<file path="src/rtl/spi_slave.sv">
// SPI mode-0 slave with all pins oversampled in clk_i; 1-entry TX/RX holding registers.
// Optional feature: define SPI_SLAVE_OVERRUN_EN to drop words on overrun and flag rx_overrun_o.
module spi_slave #(
  parameter int                DATA_W  = 8,
  parameter logic [DATA_W-1:0] TX_IDLE = DATA_W'(8'hFF)
) (
  input  logic              clk_i,
  input  logic              rst_i,
  input  logic              sclk_i,
  input  logic              cs_i,
  input  logic              mosi_i,
  output logic              miso_o,
  input  logic [DATA_W-1:0] tx_data_i,
  input  logic              tx_load_i,
  output logic              tx_empty_o,
  output logic [DATA_W-1:0] rx_data_o,
  output logic              rx_valid_o,
  input  logic              rx_ready_i,
  output logic              busy_o,
  output logic              rx_overrun_o
);
  localparam int CNT_W = (DATA_W > 1) ? $clog2(DATA_W) : 1;

  typedef enum logic {ST_IDLE, ST_SHIFT} state_t;
  state_t state_q, state_d;

  logic [1:0]        sclk_s, cs_s, mosi_s;
  logic              sclk_q, cs_q;
  logic              sclk_rise, sclk_fall, cs_rise, cs_fall;
  logic [DATA_W-1:0] tx_hold, tx_sh, rx_sh;
  logic              tx_full;
  logic [CNT_W-1:0]  bit_cnt;
  logic              last_bit, frame_done, commit_q, hs;
  logic              tx_reload, do_rise, do_fall, abort;

  // [1] is the synchronised value; *_q is the edge-detect register behind it
  assign sclk_rise = sclk_s[1] & ~sclk_q;
  assign sclk_fall = ~sclk_s[1] & sclk_q;
  assign cs_rise   = cs_s[1] & ~cs_q;
  assign cs_fall   = ~cs_s[1] & cs_q;
  assign last_bit  = (bit_cnt == CNT_W'(DATA_W-1));
  assign hs        = rx_valid_o & rx_ready_i;
  assign tx_empty_o = ~tx_full;

  always_ff @(posedge clk_i) begin
    if (rst_i) state_q <= ST_IDLE;
    else       state_q <= state_d;
  end

  always_comb begin
    state_d   = state_q;
    busy_o    = 1'b0;
    miso_o    = 1'b0;
    tx_reload = 1'b0;
    do_rise   = 1'b0;
    do_fall   = 1'b0;
    abort     = 1'b0;
    case (state_q)
      ST_IDLE: begin
        if (cs_fall) begin
          state_d   = ST_SHIFT;
          tx_reload = 1'b1;
        end
      end
      ST_SHIFT: begin
        busy_o = 1'b1;
        miso_o = tx_sh[DATA_W-1];
        if (cs_rise) begin
          state_d = ST_IDLE;
          abort   = 1'b1;
        end else begin
          do_rise   = sclk_rise;
          do_fall   = sclk_fall;
          tx_reload = sclk_fall & frame_done;
        end
      end
      default: state_d = ST_IDLE;
    endcase
  end

  always_ff @(posedge clk_i) begin
    if (rst_i) begin
      sclk_s     <= 2'b00;
      cs_s       <= 2'b11;
      mosi_s     <= 2'b00;
      sclk_q     <= 1'b0;
      cs_q       <= 1'b1;
      tx_hold    <= '0;
      tx_full    <= 1'b0;
      tx_sh      <= '0;
      rx_sh      <= '0;
      bit_cnt    <= '0;
      frame_done <= 1'b0;
      commit_q   <= 1'b0;
    end else begin
      sclk_s <= {sclk_s[0], sclk_i};
      cs_s   <= {cs_s[0], cs_i};
      mosi_s <= {mosi_s[0], mosi_i};
      sclk_q <= sclk_s[1];
      cs_q   <= cs_s[1];

      if (tx_reload)    tx_sh <= tx_full ? tx_hold : TX_IDLE;
      else if (do_fall) tx_sh <= {tx_sh[DATA_W-2:0], 1'b0};

      // a load coinciding with a shifter reload keeps the new word pending
      if (tx_load_i) begin
        tx_hold <= tx_data_i;
        tx_full <= 1'b1;
      end else if (tx_reload) begin
        tx_full <= 1'b0;
      end

      if (abort) begin
        bit_cnt    <= '0;
        frame_done <= 1'b0;
      end else begin
        if (do_rise) begin
          rx_sh   <= {rx_sh[DATA_W-2:0], mosi_s[1]};
          bit_cnt <= last_bit ? '0 : bit_cnt + CNT_W'(1);
        end
        if (do_rise && last_bit) frame_done <= 1'b1;
        else if (do_fall)        frame_done <= 1'b0;
      end
      commit_q <= do_rise & last_bit;
    end
  end

`ifdef SPI_SLAVE_OVERRUN_EN
  always_ff @(posedge clk_i) begin
    if (rst_i) begin
      rx_data_o    <= '0;
      rx_valid_o   <= 1'b0;
      rx_overrun_o <= 1'b0;
    end else if (commit_q) begin
      if (rx_valid_o && !hs) begin
        rx_overrun_o <= 1'b1;
      end else begin
        rx_data_o  <= rx_sh;
        rx_valid_o <= 1'b1;
      end
    end else if (hs) begin
      rx_valid_o <= 1'b0;
    end
  end
`else
  assign rx_overrun_o = 1'b0;

  always_ff @(posedge clk_i) begin
    if (rst_i) begin
      rx_data_o  <= '0;
      rx_valid_o <= 1'b0;
    end else if (commit_q) begin
      rx_data_o  <= rx_sh;
      rx_valid_o <= 1'b1;
    end else if (hs) begin
      rx_valid_o <= 1'b0;
    end
  end
`endif

endmodule

</file>
<file path="config.mk">
export PLATFORM = ihp-sg13g2
export DESIGN_NAME = spi_slave
export DESIGN_NICKNAME = d
export VERILOG_FILES = /design/src/rtl/spi_slave.sv
export SDC_FILE = /design/constraint.sdc
export NUM_CORES = 1
export LEC_CHECK = 0
export BUFFER_PORTS_ARGS = -buffer_cell sg13g2_buf_2
export CAP_MARGIN = 5
export CORE_ASPECT_RATIO = 0.9
export CORE_MARGIN = 20
export CORE_UTILIZATION = 47
export DETAILED_ROUTE_END_ITERATION = 10
export PLACE_DENSITY_LB_ADDON = 0.1
export SYNTH_ARGS = -nofsm -noshare
export SYNTH_HDL_FRONTEND = slang
export SYNTH_SLANG_ARGS = --single-unit
</file>
<file path="constraint.sdc">
create_clock -name clk_i -period 2.62 [get_ports clk_i]
set_input_delay 0.262 -clock clk_i [delete_from_list [all_inputs] [get_ports clk_i]]
set_output_delay 0.262 -clock clk_i [all_outputs]
set_load 0.005 [all_outputs]
</file>
==> flow_results.org, run 1 <==
** Placed design
- Post-placement worst setup slack :: 1.515 ns
- Final HPWL from detailed placement :: roughly 4400 microns
- Port buffering added 26 buffers.
- Weighted congestion reported at the end of routability-driven placement :: 0.4959

** Logic synthesis
- sg13g2_dfrbpq_1 is the most common cell in the netlist.
- Prevailing post-synth register cell :: sg13g2_dfrbpq_1
- Top-area cell type share of the netlist area :: 59.72%
- Cell area after synthesis :: 3937 sq um
- Top cells by count, synth :: sg13g2_dfrbpq_1 (48), sg13g2_nand2_1 (45), sg13g2_a21oi_1 (30)
- Ys Warns :: 1
- Of the synthesized area, sequential elements account for 59.72%.
- Synthesized instance count :: ~230
- Number of flip-flops and latches in the synthesized netlist :: 48
- sg13g2_dfrbpq_1 takes more of the synthesized area than any other cell.
- Post-synthesis area per instance :: 17.50 sq um
- Synthesis instantiated 27 different standard cells from the library.
- Leading cell types by total area after synthesis :: sg13g2_dfrbpq_1 (60%), sg13g2_nand2_1 (8.3%), sg13g2_a21oi_1 (6.9%)

** Global routing
- The total overflow left after global routing is 0.
- Overall Global Routing Usage :: 4.990%
- Via count of the first global-routing pass :: 1747
- Pin count of the biggest net entering global routing :: 9
- Antenna violations before repair :: 0
- The first global-routing pass estimated 9583 microns of wire.

** Worst setup path
- Worst reg-to-reg path cell count :: 5
- STA puts the critical path data arrival time at 1.21 ns.
- The startpoint identified for the worst register-to-register timing path is state_q$_SDFF_PP0_.
- Critical path class :: flip-flop to flip-flop
- Endpoint of the worst register-to-register path :: tx_sh[5]$_SDFFE_PP0P_
- Along the worst path, the maximum fanout reaches 7.
- The worst setup path is launched from a flip-flop.
- Setup slack on the worst reg-to-reg path comes out at 1.50 ns.
- STA puts the critical path data required time at 2.72 ns.
- Critical Path Sink Type :: flip-flop

** Clocking
- CTS-repair resized insts :: 0
- Buffer depth of the longest clock path :: 2
- Clock Sink Count :: 48
- Root buffer cell :: sg13g2_buf_4
- At the later pin of the worst-skew pair, clock insertion delay measures 0.23 ns.
- The H-tree generated during clock tree synthesis spans 3 levels.
- Clock-pin slew reported for the worst setup and hold paths after clock tree synthesis :: 0.05 ns
- CTS tree :: built
- TritonCTS created 9 clock buffers.
- Number of hold buffers added after cts :: 0
- Buffers inserted during post-CTS setup optimization :: 0

** STA
- Setup violations remaining at the end of the flow were counted as 0.
- The number of max-fanout violations in the final report came to 0.
- Worst Max-Slew Pin Slew :: 0.2113 ns
- The clock period could shrink to 1.119 ns.
- Worst clock skew :: approximately 0.0043 ns
- Setup repair after global routing left no endpoint under its margin.
- Hold is met by 0.1837 ns.
- In the finished design, the share of the clock period the worst path needs comes to 42.70%.
- Slew HR :: 91.57%
- Number of hold violations in the final report :: 0
- Max Clk Rate :: 0.8939 GHz
- For the final routed database, the setup TNS stands at 0 ns.
- Final worst slack :: roughly 1.5 ns
- The max-slew violation total from the final report is 0.

** Floorplanning
- The floorplan step set the die width to 136.5 microns.
- In this run the vertical extent of the chip is 126.8 microns.
- After floorplanning, the core was sized to cover approximately 8000 sq um.
- Area of the die :: 17310 sq um
- After floorplanning, the core was divided into 22 placement rows.
- The initial utilization of the core area, before any placement, comes to 49.32%.
- Tap insertion was completed with 0 tapcells.
- 28 I/O pins were placed.

** Min path
- The tightest min-delay check is of the input port to flip-flop type.
- Counting instances, the worst hold path has a depth of 2.
- End point of the worst hold path :: mosi_s[0]$_SDFF_PP0_
- Beginning of the worst hold path :: mosi_i

** Layout
- The post-route netlist has a little under an eighth of its cells at a drive strength greater than 1.
- Layout Area Growth over Synthesis :: 17.23%
- The number of antenna diodes in the final layout is 0.
- Net count, final :: 326

** Route
- The routed layout has 1529 vias.
- Dividing the detail-routed wire length by the instance count gives 18.18 microns.
- 1st-pass router iterations :: 4
- Vias per inst :: 4.948
- Remaining design rule violation count :: 0
- Antenna viol nets, final :: 0
- Summed over all layers, the routed wires come to 5618 microns.
- Initial DRC Count :: 37

** Run status
- Outcome :: finished, final reports clean

** Flow run
- Max-Cap Viols :: 0

** Pwr
- PnR Total Power :: 1.334 mW
- For this design the static power due to leakage is 225.1 nW.
- Power per Cell Area :: 288.9 nW/um^2
- Worst vdd rail ir drop :: 1.661 mV
## where the power goes
part	internal [mW]	switching, mW	total [mW]
registers	1.00	0.00534	1.01
logic	0.0213	0.0329	0.0542
clock network	0.126	0.147	0.273
total	1.15	0.185	1.33
## stage by stage
step                instances  cell area, sq um  util [%]
CTS                       309              4616     57.82
detailed placement        300              4485     56.18
global route              309              4616     57.82
global placement          300              4485     56.18
floorplan                 272              4278         -
finish                    309              4616     57.82
## registers in the layout (all words and copies together) (netlist names)
name        count
mosi_s          2
tx_hold         8
tx_sh           8
tx_full         1
cs_s            2
sclk_s          2
cs_q            1
rx_sh           8
frame_done      1
state_q         1
rx_valid_o      1
bit_cnt         3
commit_q        1
sclk_q          1
rx_data_o       8
## layout by cell type, fill, tap and decap left out, drive strengths merged
cell     n
buf     51
dfrbpq  48
a21oi   31
nor2b    7
inv     13
or2      2
nor2    12
a22oi    1
and3     1
nand2b  10
nand2   45
or3      1
nand3    4
a21o     1
mux2     7
xnor2    1
tiehi   48
o21ai   11
tielo    1
and2     2
xor2     1
nand4   11
## per-layer routing
metal	track usage (%)	up-vias	wire, microns
Metal5	0	-	0
Metal4	0	0	54
Metal3	9.323	7	2750
Metal2	10.73	624	2813
Metal1	-	898	-
## cell type report
cell class | count | area (sq um)
fill | 445 | 3368
sequential | 48 | 2351
multi-input combinational | 148 | 1355
tie | 49 | 355.6
timing repair buffer | 42 | 352.0
clock buffer | 9 | 130.6
inverter | 13 | 70.76
## critical path, cell delays in order (launching register included)
cell,delay [ns]
sg13g2_dfrbpq_1,0.22
sg13g2_nor2_1,0.14
sg13g2_a22oi_1,0.14
sg13g2_buf_1,0.16
sg13g2_a21o_1,0.22
sg13g2_o21ai_1,0.12
## how the worst max path moves through the flow
stage,to,startpoint,slack [ns]
6_report,tx_sh[5]$_SDFFE_PP0P_,state_q$_SDFF_PP0_,1.50
5_1_grt,tx_sh[6]$_SDFFE_PP0P_,state_q$_SDFF_PP0_,1.38
4_1_cts,tx_sh[4]$_SDFFE_PP0P_,state_q$_SDFF_PP0_,1.49
3_5_place_dp,tx_sh[4]$_SDFFE_PP0P_,state_q$_SDFF_PP0_,1.52
3_3_place_gp,tx_sh[4]$_SDFFE_PP0P_,state_q$_SDFF_PP0_,1.51
2_1_floorplan,frame_done$_SDFFE_PP0P_,cs_q$_SDFF_PP1_,1.71
## cells by family after synthesis
logic type | count (synthesis) | share of synthesized area (%)
AOI/OAI and AO/OA | 44 | 10.41
xor gates and xnor gates | 2 | 0.7373
buffers and inverters | 27 | 5.484
DFF | 48 | 59.72
muxes | 7 | 3.226
other | 2 | 0.3687
and+or+nand+nor | 95 | 20.05
(Power assumes the default switching activity.)
==> inputs of run 2 (changes only) <==
==> constraint.sdc (replaced) <==
create_clock -name clk_i -period 1 [get_ports clk_i]
set_input_delay 0.1 -clock clk_i [delete_from_list [all_inputs] [get_ports clk_i]]
set_output_delay 0.1 -clock clk_i [all_outputs]
set_load 0.005 [all_outputs]
==> flow_results.org, run 2 (synthesized netlist as in run 1, its figures left out) <==
** Placed design
- The final weighted congestion in routability-driven placement is 0.4974 (+0.30%).
- Input/output buffers :: 26 (unchanged)
- The worst setup timing slack at the placement stage came to 0.02188 ns (-1.493 ns).
- Cell area reported after detailed placement :: 4518 sq um (+0.73%)
- The half-perimeter wire length after detailed placement was 4255 microns (-2.2%).

** STA
- The number of hold violations in the final report is 0 (unchanged).
- Total Negative Setup Slacks :: 0 ns (unchanged)
- Worst Max-Slew Pin Slew :: 0.1980 ns (-0.01335 ns)
- The final worst-path setup slack came to 0.07284 ns (-1.428 ns).
- Setup repair after global routing left no endpoint under its margin.
- The post-route clock skew came to 0.003135 ns (-0.001182 ns).
- Number of max-slew violations in the final report :: 0 (unchanged)
- The final worst-path cycle share is 92.72% (+50 points).
- Final critical-path required period :: 0.9272 ns (-0.1916 ns)
- Max Clk Rate :: 1.079 GHz (+21%)
- Slew HR :: 92.11% (+0.53 points)
- The final-report setup violation count was 0 (unchanged).
- Hold slack final :: 0.03674 ns (-0.1470 ns)
- Number of max-fanout violations in the final report :: 0 (unchanged)

** Layout
- From synthesis to final layout, the design area changed by 19.95%.
- The number of filler cells placed in the layout is 436 (-2.0%).
- Sequential Area :: 2351 sq um (unchanged)
- Non-Filler Cell Area, Final :: 4723 sq um (+2.3%)
- Antenna cells :: 0 (unchanged)
- The number of nets in the final layout is 332 (+1.8%).
- Area used by multi-input combinational logic :: 1363 sq um (+0.54%)
- Most used cells in the layout excluding fill and tap cells :: sg13g2_dfrbpq_1 (48), sg13g2_tiehi (48), sg13g2_nand2_1 (45), sg13g2_a21oi_1 (30), sg13g2_buf_2 (29)
- The fraction of final layout cells with drive strength greater than 1 is 14.29% (+2.3 points).

** Floorplanning
- The die width is 136.5 microns (unchanged).
- The row count came to 22 (unchanged).
- Num ports :: 28 (unchanged)
- Area of the die :: 17310 sq um (unchanged)
- Initial Util :: 49.32% (unchanged)
- The tap cell count came to 0 (unchanged).
- Die Height :: 126.8 microns (unchanged)
- The area of the core region came to 7983 sq um (unchanged).

** Pwr
- Power per Cell Area :: 742.3 nW/um^2 (+160%)
- The power share of the combinational group came to 4.5% (+0.4 points).
- Internal Pwr Total :: 3.019 mW (+160%)
- The clock share of power came to 20.3% (-0.2 points).
- Net switching component of the power :: 0.4868 mW (+160%)
- The reported leakage power was 222.4 nW (-1.2%).
- The share of total power in sequential cells is 75.2% (-0.2 points).
- The peak ir drop on the vdd network was 7.457 mV (+350%).
- Net Sw Frac :: 13.88% (about the same)

** Worst setup path
- The endpoint identified for the worst register-to-register timing path is frame_done$_SDFFE_PP0P_.
- The worst setup path is launched from a flip-flop.
- The top fanout value on the critical path is 6 (-1).
- Critical path class :: flip-flop to flip-flop
- The register-to-register setup slack is 0.07 ns (-1.43 ns).
- The arrival time reported for the critical path endpoint was 1.03 ns (-0.18 ns).
- The worst register-to-register path begins at cs_q$_SDFF_PP1_.
- The worst endpoint required time is 1.10 ns (-1.62 ns).
- The worst setup path is captured at a flip-flop.
- Worst reg-to-reg path cell count :: 4 (-1)

** Clocking
- Buffer depth of the longest clock path :: 2 (unchanged)
- The clock slew at the register clock pins of the worst setup and hold paths came to 0.05 ns (about the same).
- H-tree lvl count :: 3 (unchanged)
- The clock latency on the worst-skew pair was 0.23 ns (about the same).
- CTS tree :: built
- The cell sitting at the root of the clock tree is a sg13g2_buf_4.
- The number of sinks on the clock net came to 48 (unchanged).
- The number of CTS-inserted buffers is 9 (unchanged).

** Route
- Total number of vias :: 1604 (+4.9%)
- Initial DRC Count :: 42 (+14%)
- The via-per-instance ratio was 5.092 (+2.9%).
- Final routed wirelength across all metal layers :: 5618 microns (unchanged)
- Drt wl/cell :: 17.83 microns (-1.9%)
- Remaining design rule violation count :: 0 (unchanged)
- The remaining antenna violation count came to 0 (unchanged).
- 1st-pass router iterations :: 4 (unchanged)

** Global routing
- The first-pass GRT wire length was 9108 microns (-5.0%).
- The maximum number of pins on one net before global-route repair came to 9 (unchanged).
- The initial antenna violation count is 0 (unchanged).
- The final global-route overflow total was 0 (unchanged).
- The via count of the first global-routing pass was 1658 (-5.1%).
- Overall Global Routing Usage :: 4.781% (-0.21 points)

** Flow run
- The number of max-cap violations was 0 (unchanged).

** Min path
- The min-delay analysis places its worst path in the category input port to flip-flop.
- The worst hold path begins at cs_i.
- Worst hold path cell count :: 2 (unchanged)
- End point of the worst hold path :: cs_s[0]$_SDFF_PP1_

** Run status
- Outcome :: finished, final reports clean
run 2: critical path, cell delays in order (launching register included):
cell	delay (ns)
sg13g2_dfrbpq_1	0.24
sg13g2_nand2b_2	0.15
sg13g2_and3_2	0.18
sg13g2_nand4_1	0.14
sg13g2_a21oi_1	0.09
run 2: cell type report:
cell class,count,share of cell area [%]
repair buffers,48,9.566
flip-flops and latches,48,49.79
clock buffers,9,2.766
multi-input cells,148,28.85
tie cells,49,7.530
inverters,13,1.498
run 2: what timing repair did:
item | in CTS | in global routing
hold buffers | 0 | 2
cloned | 0 | 0
setup buffers | 0 | 2
setup endpoints to repair | 1 | 18
resized for setup | 1 | 4
endpoints found under the hold margin | 0 | 2
pin swaps | 0 | 3
run 2: how the worst max path moves through the flow:
stage / start / to / slack (ns) / cells past startpoint
after floorplan: cs_q$_SDFF_PP1_ / frame_done$_SDFFE_PP0P_ / 0.09 / 5
after global placement: cs_q$_SDFF_PP1_ / frame_done$_SDFFE_PP0P_ / 0.05 / 4
after detailed placement: state_q$_SDFF_PP0_ / frame_done$_SDFFE_PP0P_ / 0.02 / 4
after CTS: cs_q$_SDFF_PP1_ / frame_done$_SDFFE_PP0P_ / 0.01 / 4
after global routing: state_q$_SDFF_PP0_ / tx_sh[4]$_SDFFE_PP0P_ / 0.007 / 5
final: cs_q$_SDFF_PP1_ / frame_done$_SDFFE_PP0P_ / 0.07 / 4
run 2: through the flow:
step	instances	total power, mW	utilization, %
finish	315	3.506	59.16
global route	315	3.615	59.16
global placement	302	2.811	56.59
CTS	311	3.520	58.25
floorplan	272	2.767	-
detailed placement	302	2.814	56.59
run 2: power by group through the flow:
stage / Clock, mW / Combinational (mW) / Sequential (mW)
finish: 0.713 / 0.157 / 2.64
global route: 0.802 / 0.178 / 2.64
CTS: 0.739 / 0.146 / 2.63
detailed placement: 0 / 0.145 / 2.67
global placement: 0 / 0.144 / 2.67
floorplan: 0 / 0.103 / 2.66
run 2: metal layers:
layer	wire length, microns	vias to the layer above	global-route usage, %	share of wire, %
Metal2	2807	681	10.65	50
Metal3	2727	11	8.648	49
Metal1	-	912	-	-
Metal4	83	0	0	1.5
Metal5	0	-	0	0
==> inputs of run 3 (changes only) <==
--- a/config.mk
+++ b/config.mk
@@ -5,6 +5,7 @@
 export SDC_FILE = /design/constraint.sdc
 export NUM_CORES = 1
 export LEC_CHECK = 0
+export ABC_AREA = 1
 export BUFFER_PORTS_ARGS = -buffer_cell sg13g2_buf_2
 export CAP_MARGIN = 5
 export CORE_ASPECT_RATIO = 0.9
==> flow_results.org, run 3 <==
** Worst setup path
- Req. time, crit path :: 1.12 ns (+0.02 ns)
- STA classifies the critical path endpoint as a flip-flop.
- Traced cell by cell, the critical path runs through inv_4 -> nand2_2 -> nand2_2 -> nor3_2 -> buf_2 -> inv_2 -> buf_4 -> nor2_1 -> nor2_1.
- The arrival time reported for the critical path endpoint is 1.05 ns (+0.02 ns).
- On the critical path, the stage with the largest delay is an instance of sg13g2_dfrbpq_2.
- The worst setup path is of the flip-flop to flip-flop kind.
- Count of buffer and inverter cells on the critical path :: 4 (+4)
- On the critical path the largest part of the delay comes from simple AND/OR/NAND/NOR gates.
- CP Launch Type :: flip-flop
- The top fanout value on the critical path was 7 (+1).
- The biggest cell delay along the critical path is 0.20 ns (-0.04 ns).
- Worst-case register-to-register setup slack :: 0.06 ns (about the same)

** Logic synthesis
- Leading cell types by total area after synthesis :: sg13g2_dfrbpq_1 (60%), sg13g2_o21ai_1 (7.4%), sg13g2_a21oi_1 (7.0%)
- Cell area after synthesis :: 3908 sq um (-0.74%)
- Among all flip-flop cells after synthesis, the most frequent one is sg13g2_dfrbpq_1.
- Top-area cell type share of the netlist area :: 60.17% (+0.44 points)
- The post-synthesis cell type count came to 21 (-22%).
- Mux share of post-synthesis cell area :: 0% (-3.2 points)
- Main combinational cell family by area after synthesis :: simple AND/OR/NAND/NOR gates
- The flip-flop and latch count after synthesis is 48 (unchanged).
- The number of warning messages in the yosys log is 1 (unchanged).
- The compound-cell area share of the yosys netlist was 14.76% (+4.3 points).
- Post-synthesis area per instance :: 16.85 sq um (-3.7%)
- Cell taking the most area after synthesis :: sg13g2_dfrbpq_1
- By count the netlist is led by sg13g2_dfrbpq_1 (48), sg13g2_nor2_1 (35), sg13g2_o21ai_1 (32).
- Simple-gate share of the synthesized area :: 16.67% (-3.4 points)
- Synthesized instance count :: 232 (+3.1%)
- In the post-synthesis netlist, the cell with the most instances is sg13g2_dfrbpq_1.
- The fraction of synthesized cell area in xor and xnor cells was 0.7428% (+0.0055 points).
- The sequential-to-total area share from yosys stat was 60.17% (+0.44 points).

** Layout
- The number of filler cells placed in the layout came to 453 (+3.9%).
- In the layout the commonest cells are sg13g2_tiehi (48), sg13g2_dfrbpq_1 (47), sg13g2_nor2_1 (34), sg13g2_o21ai_1 (32), sg13g2_a21oi_1 (30).
- Net count, final :: 347 (+4.5%)
- Fraction of final layout cells with drive strength greater than 1 :: 16.06% (+1.8 points)
- The utilization of the core after routing is 59.59% (+0.43 points).
- The area growth from synthesis to layout is 21.12%.
- Antenna cells :: 0 (unchanged)
- Most common cell after layout, fill and taps aside :: sg13g2_tiehi
- Final cell count without fillers :: 330 (+4.8%)
- The cell area after layout is 4734 sq um (+0.23%).

** Placed design
- Input/output buffers :: 26 (unchanged)
- The half-perimeter wire length after detailed placement was 4437 microns (+4.3%).
- Placed Instances :: 313 (+3.6%)
- The worst setup timing slack at the placement stage was 0.04485 ns (+0.02297 ns).
- The final weighted congestion in routability-driven placement is 0.4715 (-5.2%).
- Cell area reported after detailed placement :: 4536 sq um (+0.40%)

** STA
- The final total negative setup slack came to 0 ns (unchanged).
- Period utilization :: 93.79% (+1.1 points)
- The final-layout worst hold slack is 0.02297 ns (-0.01377 ns).
- The final worst-path setup slack was 0.06209 ns (-0.01075 ns).
- The maximum achievable frequency came to 1.066 GHz (-1.1%).
- The max-slew violation total from the final report is 0 (unchanged).
- The final critical path time including I/O delays and setup was 0.9379 ns (+0.01075 ns).
- Worst Max-Slew Pin Slew :: 0.2050 ns (+0.007017 ns)
- The number of hold violations in the final report was 0 (unchanged).
- Worst clock skew :: 0.004584 ns (+0.001449 ns)
- The number of max-fanout violations in the final report was 0 (unchanged).
- The normalized max-slew margin was 91.83% (-0.28 points).
- Final setup fails :: 0 (unchanged)

** Route
- The remaining antenna violation count was 0 (unchanged).
- The per-cell routed wire length was 17.77 microns (-0.38%).
- 1st-pass router iterations :: 4 (unchanged)
- Total number of vias :: 1611 (+0.44%)
- Amount of wire on Metal3 after detailed routing :: 2674 microns (-1.9%)
- The detailed-route wire length came to 5863 microns (+4.4%).
- Routed length on Metal2 :: 3129 microns (+11%)
- The routed wire length on Metal4 came to 59 microns (-29%).
- The detailed router used layers up to and including Metal4.
- The starting DRC count in detailed routing was 72 (+71%).
- Vias per inst :: 4.882 (-4.1%)
- The number of design rule violations left after detail routing came to 0 (unchanged).

** Clocking
- The hold buffer count at cts came to 0 (unchanged).
- The number of CTS-inserted buffers came to 9 (unchanged).
- The cell sitting at the root of the clock tree is a sg13g2_buf_4.
- CTS tree :: built
- The worst-case clock buffer depth came to 2 (unchanged).
- The clock latency on the worst-skew pair came to 0.23 ns (about the same).
- Clock Sink Count :: 48 (unchanged)
- H-tree lvl count :: 3 (unchanged)
- The clock slew at the register clock pins of the worst setup and hold paths was 0.04 ns (about the same).

** Pwr
- The overall power after layout was 3.549 mW (+1.2%).
- Power per Cell Area :: 749.7 nW/um^2 (+1.0%)
- Worst vdd rail ir drop :: 8.013 mV (+7.5%)
- Leakage dissipation :: 216.9 nW (-2.5%)

** Floorplanning
- The row count came to 22 (unchanged).
- Initial Util :: 49.20% (-0.12 points)
- Horizontal die dimension :: 136.1 microns (-0.26%)
- The area of the core region is 7943 sq um (-0.50%).
- The tap cell count was 0 (unchanged).
- Num ports :: 28 (unchanged)
- Area of the die :: 17220 sq um (-0.51%)
- The die span in y was 126.5 microns (-0.25%).

** Run status
- Outcome :: finished, final reports clean

** Flow run
- The number of max-cap violations was 0 (unchanged).

** Global routing
- The via count of the first global-routing pass came to 1705 (+2.8%).
- Total gr overflow :: 0 (unchanged)
- The maximum number of pins on one net before global-route repair is 9 (unchanged).
- The first-pass GRT wire length was 9547 microns (+4.8%).
- Overall Global Routing Usage :: 5.070% (+0.29 points)
- Antenna violations before repair :: 0 (unchanged)

** Min path
- The min-delay analysis places its worst path in the category input port to flip-flop.
-- run 3: cell types whose count changed after synthesis, sizes merged, moves of 2 or more --
cell    delta
o21ai     +21
nand4     -11
mux2       -7
inv       +17
nand3      +3
nor2      +23
nand3b     +7
buf        -4
nor2b      -3
nand2b     -6
or2        -2
and2       -2
nand2     -26
-- run 3: cell type report --
type	count	area [sq um]	share of cell area (%)
clock buffers	9	130.6	2.760
tie cells	49	355.6	7.512
repair buffers	52	459.0	9.697
inverters	30	174.2	3.680
multi-input cells	142	1261	26.64
flip-flops and latches	48	2353	49.71
-- run 3: path summary, 6_finish.rpt --
check	cells past startpoint	endpoint	from
setup reg to reg	9	rx_sh[4]$_SDFFE_PP0P_	cs_q$_SDFF_PP1_
setup / recovery	9	rx_sh[4]$_SDFFE_PP0P_	cs_q$_SDFF_PP1_
hold / removal	2	mosi_s[0]$_SDFF_PP0_	mosi_i
hold reg to reg	1	sclk_s[1]$_SDFF_PP0_	sclk_s[0]$_SDFF_PP0_
-- run 3: report_power, final --
part | internal [mW] | switching (mW) | total, mW
combinational | 0.0639 | 0.100 | 0.164
clock | 0.331 | 0.390 | 0.721
sequential | 2.64 | 0.0203 | 2.66
total | 3.04 | 0.511 | 3.55
-- run 3: kinds of logic (layout without fill, tap and decap cells) --
group,after synthesis,after routing
other,2,49
buffers and inverters,40,91
AND/OR/NAND/NOR,77,77
XOR/XNOR,2,2
AO/OA/AOI/OAI,63,63
flip-flops,48,48
-- run 3: metal layers --
layer	GRT usage (%)	vias up
Metal1	-	931
Metal2	12.26	663
Metal3	8.425	17
Metal4	0	0
Metal5	0	-
-- run 3: repair_timing --
action | CTS | global route
endpoints found under the setup margin | 0 | 17
gates resized for setup | 0 | 3
setup buffers | 0 | 8
